--- config.mk ---
export PLATFORM = asap7
export DESIGN_NAME = twiddle_seq
export DESIGN_NICKNAME = d
export VERILOG_FILES = /design/src/rtl/twiddle_seq.sv
export SDC_FILE = /design/constraint.sdc
export NUM_CORES = 1
export LEC_CHECK = 0
export BUFFER_PORTS_ARGS = -buffer_cell BUFx2_ASAP7_75t_R
export CAP_MARGIN = 20
export CORE_UTILIZATION = 46
export CORNER = WC
export DETAILED_ROUTE_END_ITERATION = 16
export PLACE_DENSITY_LB_ADDON = 0.12
export SETUP_SLACK_MARGIN = 2.0
export SLEW_MARGIN = 25
export SYNTH_ARGS = -nofsm -noshare
export SYNTH_HDL_FRONTEND = slang
export SYNTH_SLANG_ARGS = --single-unit
export TNS_END_PERCENT = 50
--- constraint.sdc ---
# times in ps, capacitances in fF
create_clock -name clk -period 1300 [get_ports clk]
set_input_delay 195 -clock clk [delete_from_list [all_inputs] [get_ports clk]]
set_output_delay 195 -clock clk [all_outputs]
set_load 2 [all_outputs]
--- src/rtl/twiddle_seq.sv ---
// twiddle_seq: streams the twiddle factors W^k of one radix-2 DIT stage of a
// 1024-point FFT. Values come from an external quarter-wave cosine ROM that
// is read twice per twiddle (C(r), then S(r) = ROM[256-r]). The pair is then
// folded into the right quadrant and saturated to signed Q1.15.
module twiddle_seq #(
    parameter int unsigned LOG2N = 10,
    parameter int unsigned TW_W  = 16
) (
    input  logic                    clk,
    input  logic                    rst,
    input  logic                    start,
    input  logic [3:0]              stage,
    output logic                    busy,
    output logic                    cfg_err,
    output logic                    twact,
    output logic [LOG2N-3:0]        twa,
    input  logic [TW_W-1:0]         twdr_cos,
    output logic                    tw_valid,
    input  logic                    tw_ready,
    output logic signed [TW_W-1:0]  tw_re,
    output logic signed [TW_W-1:0]  tw_im,
    output logic [LOG2N-1:0]        tw_idx,
    output logic                    tw_last
);

    localparam int unsigned NW        = LOG2N;      // twiddle index width
    localparam int unsigned AW        = LOG2N - 2;  // ROM address width
    localparam int unsigned CW        = LOG2N - 1;  // burst counter width
    localparam int unsigned SW        = 4;          // stage field width
    localparam int unsigned XW        = TW_W + 1;   // headroom for negation
    localparam int unsigned MAX_STAGE = LOG2N - 1;

    localparam logic signed [XW-1:0] POS_MAX = XW'((1 << (TW_W - 1)) - 1);

    localparam logic [2:0] IDLE = 3'd0;
    localparam logic [2:0] RD_A = 3'd1;
    localparam logic [2:0] RD_B = 3'd2;
    localparam logic [2:0] CAP  = 3'd3;
    localparam logic [2:0] OUT  = 3'd4;

    logic [2:0]             state_q;
    logic [2:0]             state_d;
    logic [SW-1:0]          stage_q;
    logic [CW-1:0]          n_q;
    logic [TW_W-1:0]        c_q;

    logic [NW-1:0]          idx_c;
    logic [AW-1:0]          r_c;
    logic [AW-1:0]          nxt_r_c;
    logic [1:0]             q_c;
    logic                   last_c;
    logic                   stage_ok_c;
    logic signed [XW-1:0]   c_x;
    logic signed [XW-1:0]   s_x;
    logic signed [XW-1:0]   cos_x;
    logic signed [XW-1:0]   sin_x;
    logic signed [XW-1:0]   im_x;

    // k = n << (9 - s): spreads the stage's 2^s twiddles evenly over 0..511
    function automatic logic [NW-1:0] idx_of(input logic [CW-1:0] n,
                                             input logic [SW-1:0] s);
        return NW'(n) << (SW'(MAX_STAGE) - s);
    endfunction

    // Only +32768 can overflow; the most negative input is exactly -32768
    function automatic logic signed [TW_W-1:0] sat(input logic signed [XW-1:0] v);
        if (v > POS_MAX) begin
            return TW_W'(POS_MAX);
        end
        return TW_W'(v);
    endfunction

    // Index decode, quadrant folding and negation of the two ROM samples
    always_comb begin
        idx_c      = idx_of(n_q, stage_q);
        nxt_r_c    = AW'(idx_of(n_q + CW'(1), stage_q));
        r_c        = idx_c[AW-1:0];
        q_c        = idx_c[NW-1:AW];
        last_c     = (NW'(n_q) == ((NW'(1) << stage_q) - NW'(1)));
        stage_ok_c = (stage <= SW'(MAX_STAGE));
        c_x        = $signed({1'b0, c_q});
        s_x        = '0;
        if (r_c != '0) begin
            s_x = $signed({1'b0, twdr_cos});
        end
        case (q_c)
            2'd0: begin
                cos_x = c_x;
                sin_x = s_x;
            end
            2'd1: begin
                cos_x = -s_x;
                sin_x = c_x;
            end
            2'd2: begin
                cos_x = -c_x;
                sin_x = -s_x;
            end
            default: begin
                cos_x = s_x;
                sin_x = -c_x;
            end
        endcase
        im_x = -sin_x;
    end

    // State register
    always_ff @(posedge clk or posedge rst) begin
        if (rst) begin
            state_q <= IDLE;
        end else begin
            state_q <= state_d;
        end
    end

    // Next-state logic
    always_comb begin
        state_d = state_q;
        case (state_q)
            IDLE: begin
                if (start && stage_ok_c) begin
                    state_d = RD_A;
                end
            end
            RD_A: state_d = RD_B;
            RD_B: state_d = CAP;
            CAP:  state_d = OUT;
            OUT: begin
                if (tw_ready) begin
                    state_d = tw_last ? IDLE : RD_A;
                end
            end
            default: state_d = IDLE;
        endcase
    end

    // Registered outputs, ROM addressing and burst bookkeeping
    always_ff @(posedge clk or posedge rst) begin
        if (rst) begin
            busy     <= 1'b0;
            cfg_err  <= 1'b0;
            twact    <= 1'b0;
            twa      <= '0;
            tw_valid <= 1'b0;
            tw_re    <= '0;
            tw_im    <= '0;
            tw_idx   <= '0;
            tw_last  <= 1'b0;
            stage_q  <= '0;
            n_q      <= '0;
            c_q      <= '0;
        end else begin
            cfg_err <= 1'b0;
            case (state_q)
                IDLE: begin
                    if (start) begin
                        if (stage_ok_c) begin
                            busy    <= 1'b1;
                            stage_q <= stage;
                            n_q     <= '0;
                            twact   <= 1'b1;
                            twa     <= '0;
                        end else begin
                            cfg_err <= 1'b1;
                        end
                    end
                end
                RD_A: begin
                    // (256 - r) mod 256; r = 0 reads address 0, masked later
                    twa <= AW'(0) - r_c;
                end
                RD_B: begin
                    c_q   <= twdr_cos;
                    twact <= 1'b0;
                end
                CAP: begin
                    tw_re    <= sat(cos_x);
                    tw_im    <= sat(im_x);
                    tw_idx   <= idx_c;
                    tw_last  <= last_c;
                    tw_valid <= 1'b1;
                end
                OUT: begin
                    if (tw_ready) begin
                        tw_valid <= 1'b0;
                        if (tw_last) begin
                            tw_last <= 1'b0;
                            busy    <= 1'b0;
                        end else begin
                            n_q   <= n_q + CW'(1);
                            twact <= 1'b1;
                            twa   <= nxt_r_c;
                        end
                    end
                end
                default: ;
            endcase
        end
    end

endmodule

=== Yosys cells after proc, flatten, opt, wreduce, memory -nomap -nowiden ===
Cells that the tools add are included.
W data, S select, Z words.

* Register bits after elaboration: 87
* Output and inout port bits: 55
* Logic and storage cells: 93

* Add/sub/neg operators: 7
* Order comparisons: 3
* Equality and inequality tests: 13
* Shift-type cells: 3
* Mux-type cells: 39
* Reductions and logical operators: 15

{| class="wikitable"
|+ Operators by type and width
! operator !! count
|-
| $pmux W17 S3 || 2
|-
| $mux W16 || 5
|-
| $mux W9 || 4
|-
| $gt A17 B16 Y1 const B || 2
|-
| $neg A17 Y17 || 2
|-
| $mux W8 || 4
|-
| $pmux W8 S3 || 1
|-
| $reduce_and A5 Y1 || 4
|-
| $pmux W9 S2 || 1
|-
| $neg A16 Y17 || 1
|-
| $mux W1 || 15
|-
| $pmux W3 S5 || 1
|-
| $ne A2 B2 Y1 const B || 6
|-
| $eq A9 B10 Y1 || 1
|-
| $shl A1 B4 Y10 const A || 1
|-
| $shl A9 B4 Y10 || 1
|-
| $sub A10 B1 Y10 const B || 1
|-
| $add A9 B1 Y9 const B || 1
|-
| $shl A9 B4 Y8 || 1
|-
| $reduce_bool A8 Y1 || 1
|-
| $sub A1 B8 Y8 const A || 1
|-
| $eq A3 B2 Y1 const B || 2
|-
| $mux W3 || 2
|-
| $pmux W1 S2 || 3
|-
| other kinds (14) || 17
|}

=== Logic depth before layout (Yosys ltp) ===
Gate-level depths: netlist of the first run.

* Depth after elaboration: 11
* Depth in mapped cells: 16

=== Least setup slack after synthesis of the first run ===
Ideal clock, no wire load.

* Kind: input-to-reg
* Start: input port twdr_cos[8]
* End: register tw_im[12]
* Library setup time: 39.9 ps
* Data arrival time: 767.4 ps
* Required time: 1260.1 ps
* Path slack: 492.7 ps
* Stages: 13
* Path buffers: 3
* Cells stage by stage: BUFx2 > OR3x1 > OR2x2 > OR3x1 > AND3x1 > OA211x2 > AO21x1 > BUFx2 > OR4x1 > OR4x1 > AND2x4 > BUFx12f > AOI22x1

* Longest elaborated chain between the ends: 8

{| class="wikitable"
|+ Ends and longest elaborated chain
! element !! line !! RTL
|-
| start, declared || 17 || <nowiki>input logic [TW_W-1:0] twdr_cos,</nowiki>
|-
| $mux W16 * || 83 || <nowiki>if (r_c != '0) begin</nowiki>
|-
| $neg A17 Y17 || 97 || <nowiki>sin_x = -s_x;</nowiki>
|-
| $pmux W17 S3 * || 86 || <nowiki>case (q_c)</nowiki>
|-
| $neg A17 Y17 * || 104 || <nowiki>im_x = -sin_x;</nowiki>
|-
| $gt A17 B16 Y1 || 67 || <nowiki>if (v > POS_MAX) begin</nowiki>
|-
| $mux W1 || 67 ||
|-
| $mux W1 || 154 || <nowiki>case (state_q)</nowiki>
|-
| $mux W16 * || 70 || <nowiki>return TW_W'(v);</nowiki>
|-
| end signal, assigned || 178 || <nowiki>tw_im <= sat(im_x);</nowiki>
|-
| end, declared || 21 || <nowiki>output logic signed [TW_W-1:0] tw_im,</nowiki>
|}

Mark *: on every way between the ends. The rest lies on a longest branch, timed or not. The select of a mux whose other input is x is not followed.
A chain may end at the register's enable or synchronous reset.

=== Worst setup path in the final report of the first run ===
* Start: register stage_q[1]
* End: register tw_im[13]

* Longest elaborated chain between the ends: 11
* Elaborated cells on any way between the ends: 14
* Classes of those cells: add/sub: 3; order compare: 1; eq/ne: 2; shift: 1; mux: 5; reduce/logical: 2

{| class="wikitable"
|+ Ends and longest elaborated chain
! element !! line !! RTL
|-
| start, declared || 43 || <nowiki>logic [SW-1:0] stage_q;</nowiki>
|-
| start signal, assigned || 159 || <nowiki>stage_q <= stage;</nowiki>
|-
| $sub A4 B4 Y4 * || 62 || <nowiki>return NW'(n) << (SW'(MAX_STAGE) - s);</nowiki>
|-
| $shl A9 B4 Y10 * || 62 ||
|-
| $reduce_bool A8 Y1 || 83 ||
|-
| $mux W16 || 83 ||
|-
| $neg A17 Y17 || 97 ||
|-
| $pmux W17 S3 * || 86 ||
|-
| $neg A17 Y17 * || 104 ||
|-
| $gt A17 B16 Y1 || 67 ||
|-
| $mux W1 || 67 ||
|-
| $mux W1 || 154 ||
|-
| $mux W16 * || 70 ||
|}

Marked as above.

==> summary.md, run 1 <==
| Metric | Value |
|---|---|
| Status | `completed` |
| I/O Buffers | `78` |
| Crit Path Max Fanout | `22` |
| Area of the multi-input gates | `65.0 µm²` |
| R2r startpoint | `stage_q[1]` |
| CTS buffer count | `9` |
| Reg area | `33.0 µm²` |
| Critical path class | `reg2reg` |
| Flop pwr share | `0.179` |
| Starting DRT DRC Count | `230` |
| Critical Path, Cell by Cell | `BUFx2 > NAND2x1 > OA211x2 > OR3x1 > AOI21x1 > BUFx2 > OR2x2 > XOR2x2 > AO21x1 > OR3x2 > OR4x2 > XNOR2x2 > AOI22x1` |
| Max_cap viols | `0` |
| M3 GRT Util | `0.186` |
| Area share of the largest cell type after synthesis | `0.304` |
| Number of global-route vias before repair | `7374` |
| Top FF cell, synth | `DFFASRHQNx1` |
| Filler cell count | `1312` |
| Clock insertion delay at the later pin of the skew report | `96 ps` |
| RSZ-0062 raised after global routing | `false` |
| Initial Util | `0.469` |
| Worst hold endpoint | `tw_im[11]` |
| Comb power frac | `0.768` |
| Top cells by count, synth | `INVx1 (104), DFFASRHQNx1 (87), AO21x1 (73)` |
| Clock power frac | `0.053` |
| Routability cong. | `0.582` |
| Layout net count | `1008` |
| Worst EP required | `1360 ps` |
| Routed Antenna Nets | `0` |
| Async set or reset register ratio after synthesis | `1.00` |
| Post-CTS setup buffer count | `0` |
| Internal power | `367 µW` |
| Static leakage | `1160 nW` |
| Clock skew | `7.87 ps` |
| Register area share after synthesis | `0.304` |
| Site Rows | `56` |
| Synth top area cells | `DFFASRHQNx1 (30%), AO21x1 (5.9%), NAND2x1 (5.3%)` |
| Max transition margin | `0.308` |
| Full die area | `301 µm²` |
| M2 usage in global routing | `0.279` |
| Mapped Cells | `859` |
| Synth warn | `1` |
| Area Overhead vs Synth | `9.60%` |
| Clk buf depth | `2` |
| Slew Viols, Final | `0` |
| IO Pins | `79` |
| Share of cells above drive strength 1 | `0.320` |
| Crit path buf inv count | `2` |
| Core Util, Final | `0.514` |
| CP top delay family | `simple AND/OR/NAND/NOR gates` |
| Actual slew at the worst max-slew pin | `222 ps` |
| First-pass detailed-route iteration total | `4` |
| Fin area | `119 µm²` |
| Post-synth cell types | `44` |
| Sw power | `318 µW` |
| Max Freq | `0.944 GHz` |
| Setup violators final | `0` |
| Routed vias/inst | `7.64` |
| Antenna diodes | `0` |
| Drt drc | `0` |
| Total Power | `686 µW` |
| Most frequent CP cell | `BUFx2` |
| Synth Register Bits | `87` |
| Switching Share | `0.463` |
| PostCTS Resize Cnt | `0` |
| GR Util All Layers | `0.104` |
| Post-synth top area cell | `DFFASRHQNx1` |
| Dpl hpwl | `1970 µm` |
| Reg-to-reg endpoint | `tw_im[13]` |
| Depth of the worst register-to-register path | `13` |
| Width of the die | `17.3 µm` |
| Root buffer cell | `BUFx4` |
| CTS tree | `built` |
| Final hold violations | `0` |
| CP max stage cell | `DFFASRHQNx1` |
| Post-DP Area | `116 µm²` |
| Smallest setup slack after layout | `241 ps` |
| First-pass GRT wire length | `4030 µm` |
| Peak-usage layer in the global routing report | `M2` |
| WP data arrival | `1118 ps` |
| Via count | `8415` |
| Worst slack at placement | `254 ps` |
| Min-Delay Path Class | `reg2reg` |
| M4 global-route usage | `0.0320` |
| Syn avg cell area | `0.126 µm²` |
| Crit path time final | `1059 ps` |
| Min-Delay Path Depth | `1` |
| Worst Min Path Start | `tw_im[11]` |
| Mean routed wirelength per cell | `2.36 µm` |
| Clock transition at path regs | `39 ps` |
| Setup tns final | `0 ps` |
| VDD IR max | `2.11 mV` |
| DRT Wirelength | `2600 µm` |
| Startpoint type of the worst setup path | `flip-flop` |
| CP peak stage delay | `163 ps` |
| Num Clock Sinks | `87` |
| GR Overflow Total | `0` |
| Chip height | `17.3 µm` |
| Crit path from | `stage_q[1]` |
| Crit. End Element | `flip-flop` |
| Maximum number of pins on one net before global-route repair | `57` |
| Pwr Density | `5780 nW/µm²` |
| R2r setup slk | `241 ps` |
| Fin crit share | `0.815` |
| H-tree levels | `3` |
| Most numerous cell in the Yosys netlist | `INVx1` |
| CTS Hold Bufs | `0` |
| Core Area | `231 µm²` |
| Mapped Area | `108 µm²` |
[per-stage QoR]
| step | cells | hold WS, ps |
|---|---|---|
| after global routing | 1101 | 85.7 |
| final | 1101 | 82.4 |
| after detailed placement | 1081 | 84.1 |
| after global placement | 1081 | 83.5 |
| after CTS | 1097 | 83.5 |
| after floorplan | 945 | 80.2 |
[power by group through the flow]
stage               clock network [mW]  registers [mW]  logic [mW]
floorplan                            0           0.115       0.482
detailed placement                   0           0.125       0.524
global placement                     0           0.125       0.524
global route                    0.0386           0.125       0.553
CTS                             0.0367           0.123       0.526
finish                          0.0362           0.123       0.527
[cell usage in the layout, fill, tap and decap left out, types with 2 or more instances in the layout]
| master | count |
|---|---|
| BUFx3 | 2 |
| AO21x1 | 73 |
| OR2x2 | 15 |
| OAI21x1 | 23 |
| AND2x2 | 41 |
| OA22x2 | 6 |
| NAND3x1 | 4 |
| OA21x2 | 55 |
| AO221x1 | 11 |
| BUFx4 | 9 |
| DFFASRHQNx1 | 87 |
| AOI221x1 | 2 |
| AOI211x1 | 5 |
| BUFx2 | 91 |
| INVx2 | 2 |
| AO31x2 | 3 |
| AOI22x1 | 20 |
| AND4x1 | 14 |
| AO32x1 | 22 |
| NOR2x1 | 23 |
| OA211x2 | 24 |
| AND3x1 | 45 |
| OR4x1 | 17 |
| XOR2x2 | 9 |
| OR3x1 | 43 |
| NAND2x1 | 66 |
| XNOR2x2 | 36 |
| NOR3x1 | 5 |
| OR3x2 | 2 |
| AND2x4 | 3 |
| INVx1 | 103 |
| TIEHIx1 | 87 |
| AO22x1 | 6 |
| AO211x2 | 4 |
| AOI21x1 | 15 |
| OA31x2 | 2 |
[worst max path at each step]
stage	end	slack, ps	cells past startpoint
after global routing	tw_im[13]	211	13
after floorplan	tw_im[12]	493	13
final	tw_im[13]	241	13
after global placement	tw_im[14]	268	13
after detailed placement	tw_im[14]	254	13
after CTS	tw_im[13]	250	13
[final cells by class]
| cell class | count | share of cell area |
|---|---|---|
| Multi-Input combinational cell | 600 | 0.548 |
| Sequential cell | 87 | 0.278 |
| Timing Repair Buffer | 93 | 0.0620 |
| Inverter | 106 | 0.0397 |
| Tie cell | 87 | 0.0321 |
| Tap cell | 112 | 0.0275 |
| Clock buffer | 14 | 0.0119 |
| Clock inverter | 2 | 0.00147 |
[state kept, by name (all words and copies together), names as in the netlist, 3 cells and up]
signal and cells:
c_q 16, tw_im 16, tw_re 16, tw_idx 10, n_q 9, twa 8, stage_q 4, state_q 3
[kinds of logic (layout without fill, tap and decap cells)]
kind of cell,count (synthesis),after routing,synth area share
other cells,1,87,0.000404
compound gates,274,274,0.294
buf+inv,171,215,0.0950
xor+xnor,45,45,0.0666
simple gates,281,281,0.240
flops,87,87,0.304
[per-layer routing]
| metal | vias up | wire length [µm] |
|---|---|---|
| M1 | 3159 | - |
| M2 | 4695 | 1120 |
| M3 | 516 | 1150 |
| M4 | 45 | 279 |
| M5 | 0 | 43 |
| M6 | 0 | 0 |
| M7 | - | 0 |
Power figures use the tool's default switching activity.
==> run 2: changes to the inputs <==
- clock period: 1300 -> 1085 ps (I/O delays scaled with it)
==> run 2 against run 1 <==
  * First-iteration DRC count up 1.7%
  * Global-route usage about the same
  * Routed wire length up 1.2%
  * Design area up 1.4%
  * Critical path type unchanged
==> summary.md, run 2 (same netlist as run 1, synthesis figures left out) <==
| Metric | Value |
|---|---|
| Status | `completed (unchanged)` |
| Reg area | `33.0 µm² (unchanged)` |
| Drt drc | `0 (unchanged)` |
| GR Overflow Total | `0 (unchanged)` |
| Clk buf depth | `2 (unchanged)` |
| Worst EP required | `1146 ps (was 1360 ps)` |
| First-pass GRT wire length | `3990 µm (was 4030 µm)` |
| Starting DRT DRC Count | `234 (was 230)` |
| Worst hold endpoint | `twa[6] (was tw_im[11])` |
| Pwr Density | `6930 nW/µm² (was 5780 nW/µm²)` |
| R2r setup slk | `60 ps (was 241 ps)` |
| Max Freq | `0.976 GHz (was 0.944 GHz)` |
| Crit. End Element | `flip-flop (unchanged)` |
| Setup violators final | `0 (unchanged)` |
| Min-Delay Path Depth | `1 (unchanged)` |
| Most frequent cells in the layout | `INVx1 (103), BUFx2 (94), DFFASRHQNx1 (87), TIEHIx1 (87), AO21x1 (73) (was INVx1 (103), BUFx2 (91), DFFASRHQNx1 (87), TIEHIx1 (87), AO21x1 (73))` |
| Via count | `8586 (was 8415)` |
| First-pass detailed-route iteration total | `4 (unchanged)` |
| Total Power | `835 µW (was 686 µW)` |
| R2r startpoint | `stage_q[1] (unchanged)` |
| Num Clock Sinks | `87 (unchanged)` |
| CP max stage cell | `DFFASRHQNx1 (unchanged)` |
| Layout net count | `1020 (was 1008)` |
| IO Pins | `79 (unchanged)` |
| Root buffer cell | `BUFx4 (unchanged)` |
| Post-CTS setup buffer count | `0 (unchanged)` |
| Commonest non-fill, non-tap cell in the layout | `INVx1 (unchanged)` |
| Worst Min Path Start | `twa[6] (was tw_im[11])` |
| Max_cap viols | `0 (unchanged)` |
| Max transition margin | `0.339 (was 0.308)` |
| PostCTS Resize Cnt | `0 (unchanged)` |
| Mean routed wirelength per cell | `2.36 µm (about the same)` |
| Fin crit share | `0.944 (was 0.815)` |
| Antenna diodes | `0 (unchanged)` |
| Largest registers | `c_q: 16 flops, tw_im: 16 flops, tw_re: 16 flops (unchanged)` |
| Maximum number of pins on one net before global-route repair | `55 (was 57)` |
| H-tree levels | `3 (unchanged)` |
| Critical path class | `reg2reg (unchanged)` |
| Clock skew | `7.56 ps (was 7.87 ps)` |
| WP data arrival | `1085 ps (was 1118 ps)` |
| Startpoint type of the worst setup path | `flip-flop (unchanged)` |
| Width of the die | `17.3 µm (unchanged)` |
| GR Util All Layers | `0.104 (about the same)` |
| Crit path buf inv count | `2 (unchanged)` |
| Clock transition at path regs | `41 ps (was 39 ps)` |
| Chip height | `17.3 µm (unchanged)` |
| CTS Hold Bufs | `0 (unchanged)` |
| Worst hold slack | `82.9 ps (was 82.4 ps)` |
| Full die area | `301 µm² (unchanged)` |
| CTS tree | `built (unchanged)` |
| Actual slew at the worst max-slew pin | `212 ps (was 222 ps)` |
| Routed vias/inst | `7.71 (was 7.64)` |
| Core Area | `231 µm² (unchanged)` |
| Reg-to-reg endpoint | `tw_im[13] (unchanged)` |
| Filler cell count | `1325 (was 1312)` |
| Routed Antenna Nets | `0 (unchanged)` |
| Slew Viols, Final | `0 (unchanged)` |
| Initial Util | `0.469 (unchanged)` |
| Setup tns final | `0 ps (unchanged)` |
| Final hold violations | `0 (unchanged)` |
| Min-Delay Path Class | `reg2reg (unchanged)` |
| Static leakage | `1200 nW (was 1160 nW)` |
| CTS buffer count | `9 (unchanged)` |
| WL M4 | `284 µm (was 279 µm)` |
| CP peak stage delay | `175 ps (was 163 ps)` |
| Dpl hpwl | `2010 µm (was 1970 µm)` |
| Crit path time final | `1025 ps (was 1059 ps)` |
| I/O Buffers | `78 (unchanged)` |
| Area of the multi-input gates | `65.0 µm² (unchanged)` |
| Routability cong. | `0.586 (was 0.582)` |
| Share of cells above drive strength 1 | `0.328 (was 0.320)` |
| VDD IR max | `2.74 mV (was 2.11 mV)` |
| Area Overhead vs Synth | `11.2% (was 9.60%)` |
| DRT Wirelength | `2630 µm (was 2600 µm)` |
| Crit Path Max Fanout | `19 (was 22)` |
| Site Rows | `56 (unchanged)` |
| Critical Path, Cell by Cell | `BUFx2 > XNOR2x2 > OR3x1 > AOI21x1 > BUFx2 > OA21x2 > OA33x2 > OAI21x1 > OR3x2 > OR4x2 > XNOR2x2 > AOI22x1 (was BUFx2 > NAND2x1 > OA211x2 > OR3x1 > AOI21x1 > BUFx2 > OR2x2 > XOR2x2 > AO21x1 > OR3x2 > OR4x2 > XNOR2x2 > AOI22x1)` |
| Number of global-route vias before repair | `7330 (was 7374)` |
| M2 wire length | `1120 µm (unchanged)` |
| Clock insertion delay at the later pin of the skew report | `97 ps (was 96 ps)` |
| RSZ-0062 raised after global routing | `false (unchanged)` |
| M3 WL | `1170 µm (was 1150 µm)` |
| Depth of the worst register-to-register path | `12 (was 13)` |
| CP top delay family | `compound AO/OA/AOI/OAI gates (was simple AND/OR/NAND/NOR gates)` |
[run 2: how the worst max path moves through the flow]
stage / startpoint / to / slack (ps) / depth (start not counted)
6_report: stage_q[1] / tw_im[13] / 60 / 12
5_1_grt: stage_q[1] / tw_im[13] / 36 / 12
4_1_cts: stage_q[1] / tw_im[13] / 72 / 12
3_5_place_dp: stage_q[1] / tw_im[13] / 81 / 12
3_3_place_gp: stage_q[1] / tw_im[13] / 92 / 12
2_1_floorplan: stage_q[1] / tw_im[12] / 282 / 16
[run 2: final cells by class]
| type | count | share of cell area |
|---|---|---|
| Sequential cell | 87 | 0.274 |
| Multi-Input combinational cell | 600 | 0.540 |
| Clock inverter | 3 | 0.00242 |
| Timing Repair Buffer | 105 | 0.0726 |
| Tap cell | 112 | 0.0271 |
| Clock buffer | 13 | 0.0134 |
| Inverter | 106 | 0.0391 |
| Tie cell | 87 | 0.0316 |
[run 2: where the power goes]
| group | switching [mW] | internal, mW |
|---|---|---|
| registers | 0.0309 | 0.117 |
| logic | 0.326 | 0.310 |
| clock network | 0.0267 | 0.0227 |
| total | 0.384 | 0.450 |
[run 2: layer usage]
metal,part of all wire,vias up,track usage
M7,0,-,0
M6,0,0,0
M5,0.019,0,0.0217
M4,0.11,46,0.0254
M3,0.45,552,0.185
M2,0.43,4805,0.281
M1,-,3183,-
[run 2: stage by stage]
| stage | area (µm²) | utilization | instances | setup WS [ps] |
|---|---|---|---|---|
| floorplan | 112 | - | 945 | 282 |
| detailed placement | 117 | 0.507 | 1091 | 81.4 |
| global route | 120 | 0.521 | 1113 | 36.3 |
| finish | 120 | 0.521 | 1113 | 60.5 |
| CTS | 119 | 0.515 | 1107 | 71.7 |
| global placement | 117 | 0.506 | 1089 | 92.3 |
==> run 3: changes to the inputs <==
- GPL_ROUTABILITY_DRIVEN: default -> 0
- REMOVE_ABC_BUFFERS: default -> 1
==> run 3 against run 2 <==
  * Critical path depth rose by 1
  * Critical endpoint is now tw_im[14]
  * Die area did not move
  * Sequential cell count did not move
  * Sequential share of layout area barely moved
  * Count of clock-buffer cells in the layout fell by 2
  * First-iteration DRC count rose by 12%
  * Clock skew rose by 0.45 ps
==> summary.md, run 3 (same netlist as run 1, synthesis figures left out) <==
| Metric | Value |
|---|---|
| Clk buf depth | `2 (unchanged)` |
| CTS Hold Bufs | `0 (unchanged)` |
| RSZ-0062 raised after global routing | `false (unchanged)` |
| Crit. End Element | `flip-flop (unchanged)` |
| M2 wire length | `1030 µm (was 1120 µm)` |
| CP max stage cell | `DFFASRHQNx1 (unchanged)` |
| Crit Path Max Fanout | `22 (was 19)` |
| Mean routed wirelength per cell | `2.32 µm (was 2.36 µm)` |
| CP top delay family | `compound AO/OA/AOI/OAI gates (unchanged)` |
| I/O Buffers | `78 (unchanged)` |
| Slew Viols, Final | `0 (unchanged)` |
| Layout net count | `1019 (was 1020)` |
| Site Rows | `56 (unchanged)` |
| Starting DRT DRC Count | `262 (was 234)` |
| Worst hold slack | `71.9 ps (was 82.9 ps)` |
| Antenna diodes | `0 (unchanged)` |
| Initial Util | `0.469 (unchanged)` |
| Final hold violations | `0 (unchanged)` |
| Dpl hpwl | `1930 µm (was 2010 µm)` |
| Root buffer cell | `BUFx4 (unchanged)` |
| CTS tree | `built (unchanged)` |
| IO Pins | `79 (unchanged)` |
| Fin crit share | `0.895 (was 0.944)` |
| Crit path time final | `971 ps (was 1025 ps)` |
| Status | `completed (unchanged)` |
| WL M4 | `201 µm (was 284 µm)` |
| Setup violators final | `0 (unchanged)` |
| Min-Delay Path Class | `in2async (was reg2reg)` |
| Max Freq | `1.03 GHz (was 0.976 GHz)` |
| Crit path buf inv count | `2 (unchanged)` |
| Filler cell count | `1315 (was 1325)` |
| Area of the multi-input gates | `65.0 µm² (unchanged)` |
| Core Util, Final | `0.520 (was 0.521)` |
| CP peak stage delay | `164 ps (was 175 ps)` |
| Width of the die | `17.3 µm (unchanged)` |
| Routed vias/inst | `7.68 (was 7.71)` |
| H-tree levels | `3 (unchanged)` |
| M3 WL | `1280 µm (was 1170 µm)` |
| Chip height | `17.3 µm (unchanged)` |
| Commonest non-fill, non-tap cell in the layout | `INVx1 (unchanged)` |
| Layout Cells excl Fill | `1112 (was 1113)` |
| GR Util All Layers | `0.102 (was 0.104)` |
| Placed insts | `1090 (was 1091)` |
| Drt drc | `0 (unchanged)` |
| Max transition margin | `0.364 (was 0.339)` |
| Largest registers | `c_q: 16 flops, tw_im: 16 flops, tw_re: 16 flops (unchanged)` |
| First-pass detailed-route iteration total | `4 (unchanged)` |
| First-pass GRT wire length | `3940 µm (was 3990 µm)` |
| PostCTS Resize Cnt | `0 (unchanged)` |
| Worst EP required | `1155 ps (was 1146 ps)` |
| Routed Antenna Nets | `0 (unchanged)` |
| Clock skew | `8.01 ps (was 7.56 ps)` |
| Max_cap viols | `0 (unchanged)` |
| Area Overhead vs Synth | `11.0% (was 11.2%)` |
| Via count | `8538 (was 8586)` |
| GR Overflow Total | `0 (unchanged)` |
| DRT Wirelength | `2580 µm (was 2630 µm)` |
| Clock transition at path regs | `43 ps (was 41 ps)` |
| Number of global-route vias before repair | `7383 (was 7330)` |
| Num Clock Sinks | `87 (unchanged)` |
| CTS buffer count | `9 (unchanged)` |
| Share of cells above drive strength 1 | `0.327 (was 0.328)` |
| Core Area | `231 µm² (unchanged)` |
| Most frequent cells in the layout | `INVx1 (103), BUFx2 (92), DFFASRHQNx1 (87), TIEHIx1 (87), AO21x1 (73) (was INVx1 (103), BUFx2 (94), DFFASRHQNx1 (87), TIEHIx1 (87), AO21x1 (73))` |
| Full die area | `301 µm² (unchanged)` |
| Startpoint type of the worst setup path | `flip-flop (unchanged)` |
| Maximum number of pins on one net before global-route repair | `59 (was 55)` |
| Post-CTS setup buffer count | `0 (unchanged)` |
| Reg area | `33.0 µm² (unchanged)` |
| WP data arrival | `1040 ps (was 1085 ps)` |
| Actual slew at the worst max-slew pin | `204 ps (was 212 ps)` |
| Critical path class | `reg2reg (unchanged)` |
| Clock insertion delay at the later pin of the skew report | `99 ps (was 97 ps)` |
| Setup tns final | `0 ps (unchanged)` |
| Critical Path, Cell by Cell | `BUFx6f > NAND2x1 > OA211x2 > OR3x1 > AOI21x1 > BUFx3 > AO21x1 > XOR2x2 > AO21x1 > OR4x1 > OR4x1 > NAND2x1 > OA31x2 (was BUFx2 > XNOR2x2 > OR3x1 > AOI21x1 > BUFx2 > OA21x2 > OA33x2 > OAI21x1 > OR3x2 > OR4x2 > XNOR2x2 > AOI22x1)` |
run 3: per-stage QoR:
stage	cell area, µm²	setup WS (ps)
floorplan	106	-61.7
detailed placement	117	133
global route	120	98.0
global placement	117	142
finish	120	114
CTS	119	126
run 3: final cells by class:
| type | instances | share of cell area |
|---|---|---|
| Tap cell | 112 | 0.0272 |
| Clock inverter | 5 | 0.00400 |
| Timing Repair Buffer | 104 | 0.0723 |
| Inverter | 106 | 0.0392 |
| Multi-Input combinational cell | 600 | 0.541 |
| Clock buffer | 11 | 0.0108 |
| Tie cell | 87 | 0.0316 |
| Sequential cell | 87 | 0.274 |
run 3: per-layer routing:
layer / vias to the layer above / share of wire / global-route usage
M1: 3181 / - / -
M2: 4821 / 0.40 / 0.243
M3: 472 / 0.50 / 0.208
M4: 64 / 0.078 / 0.0210
M5: 0 / 0.026 / 0.0268
M6: 0 / 0 / 0
M7: - / 0 / 0
run 3: final timing paths:
kind / start / depth (start not counted) / endpoint / slack [ps]
max: stage_q[1] / 13 / tw_im[14] / 114
min: rst / 2 / tw_idx[3] / 72
max reg2reg: stage_q[1] / 13 / tw_im[14] / 114
min reg2reg: tw_im[3] / 1 / tw_im[3] / 82
max in group asynchronous: rst / 3 / twa[0] / 858
min in group clk: tw_im[3] / 1 / tw_im[3] / 82
Power of run 3 is not shown: default switching activity piles up to over one toggle a cycle in this logic, so the estimate is an artifact.
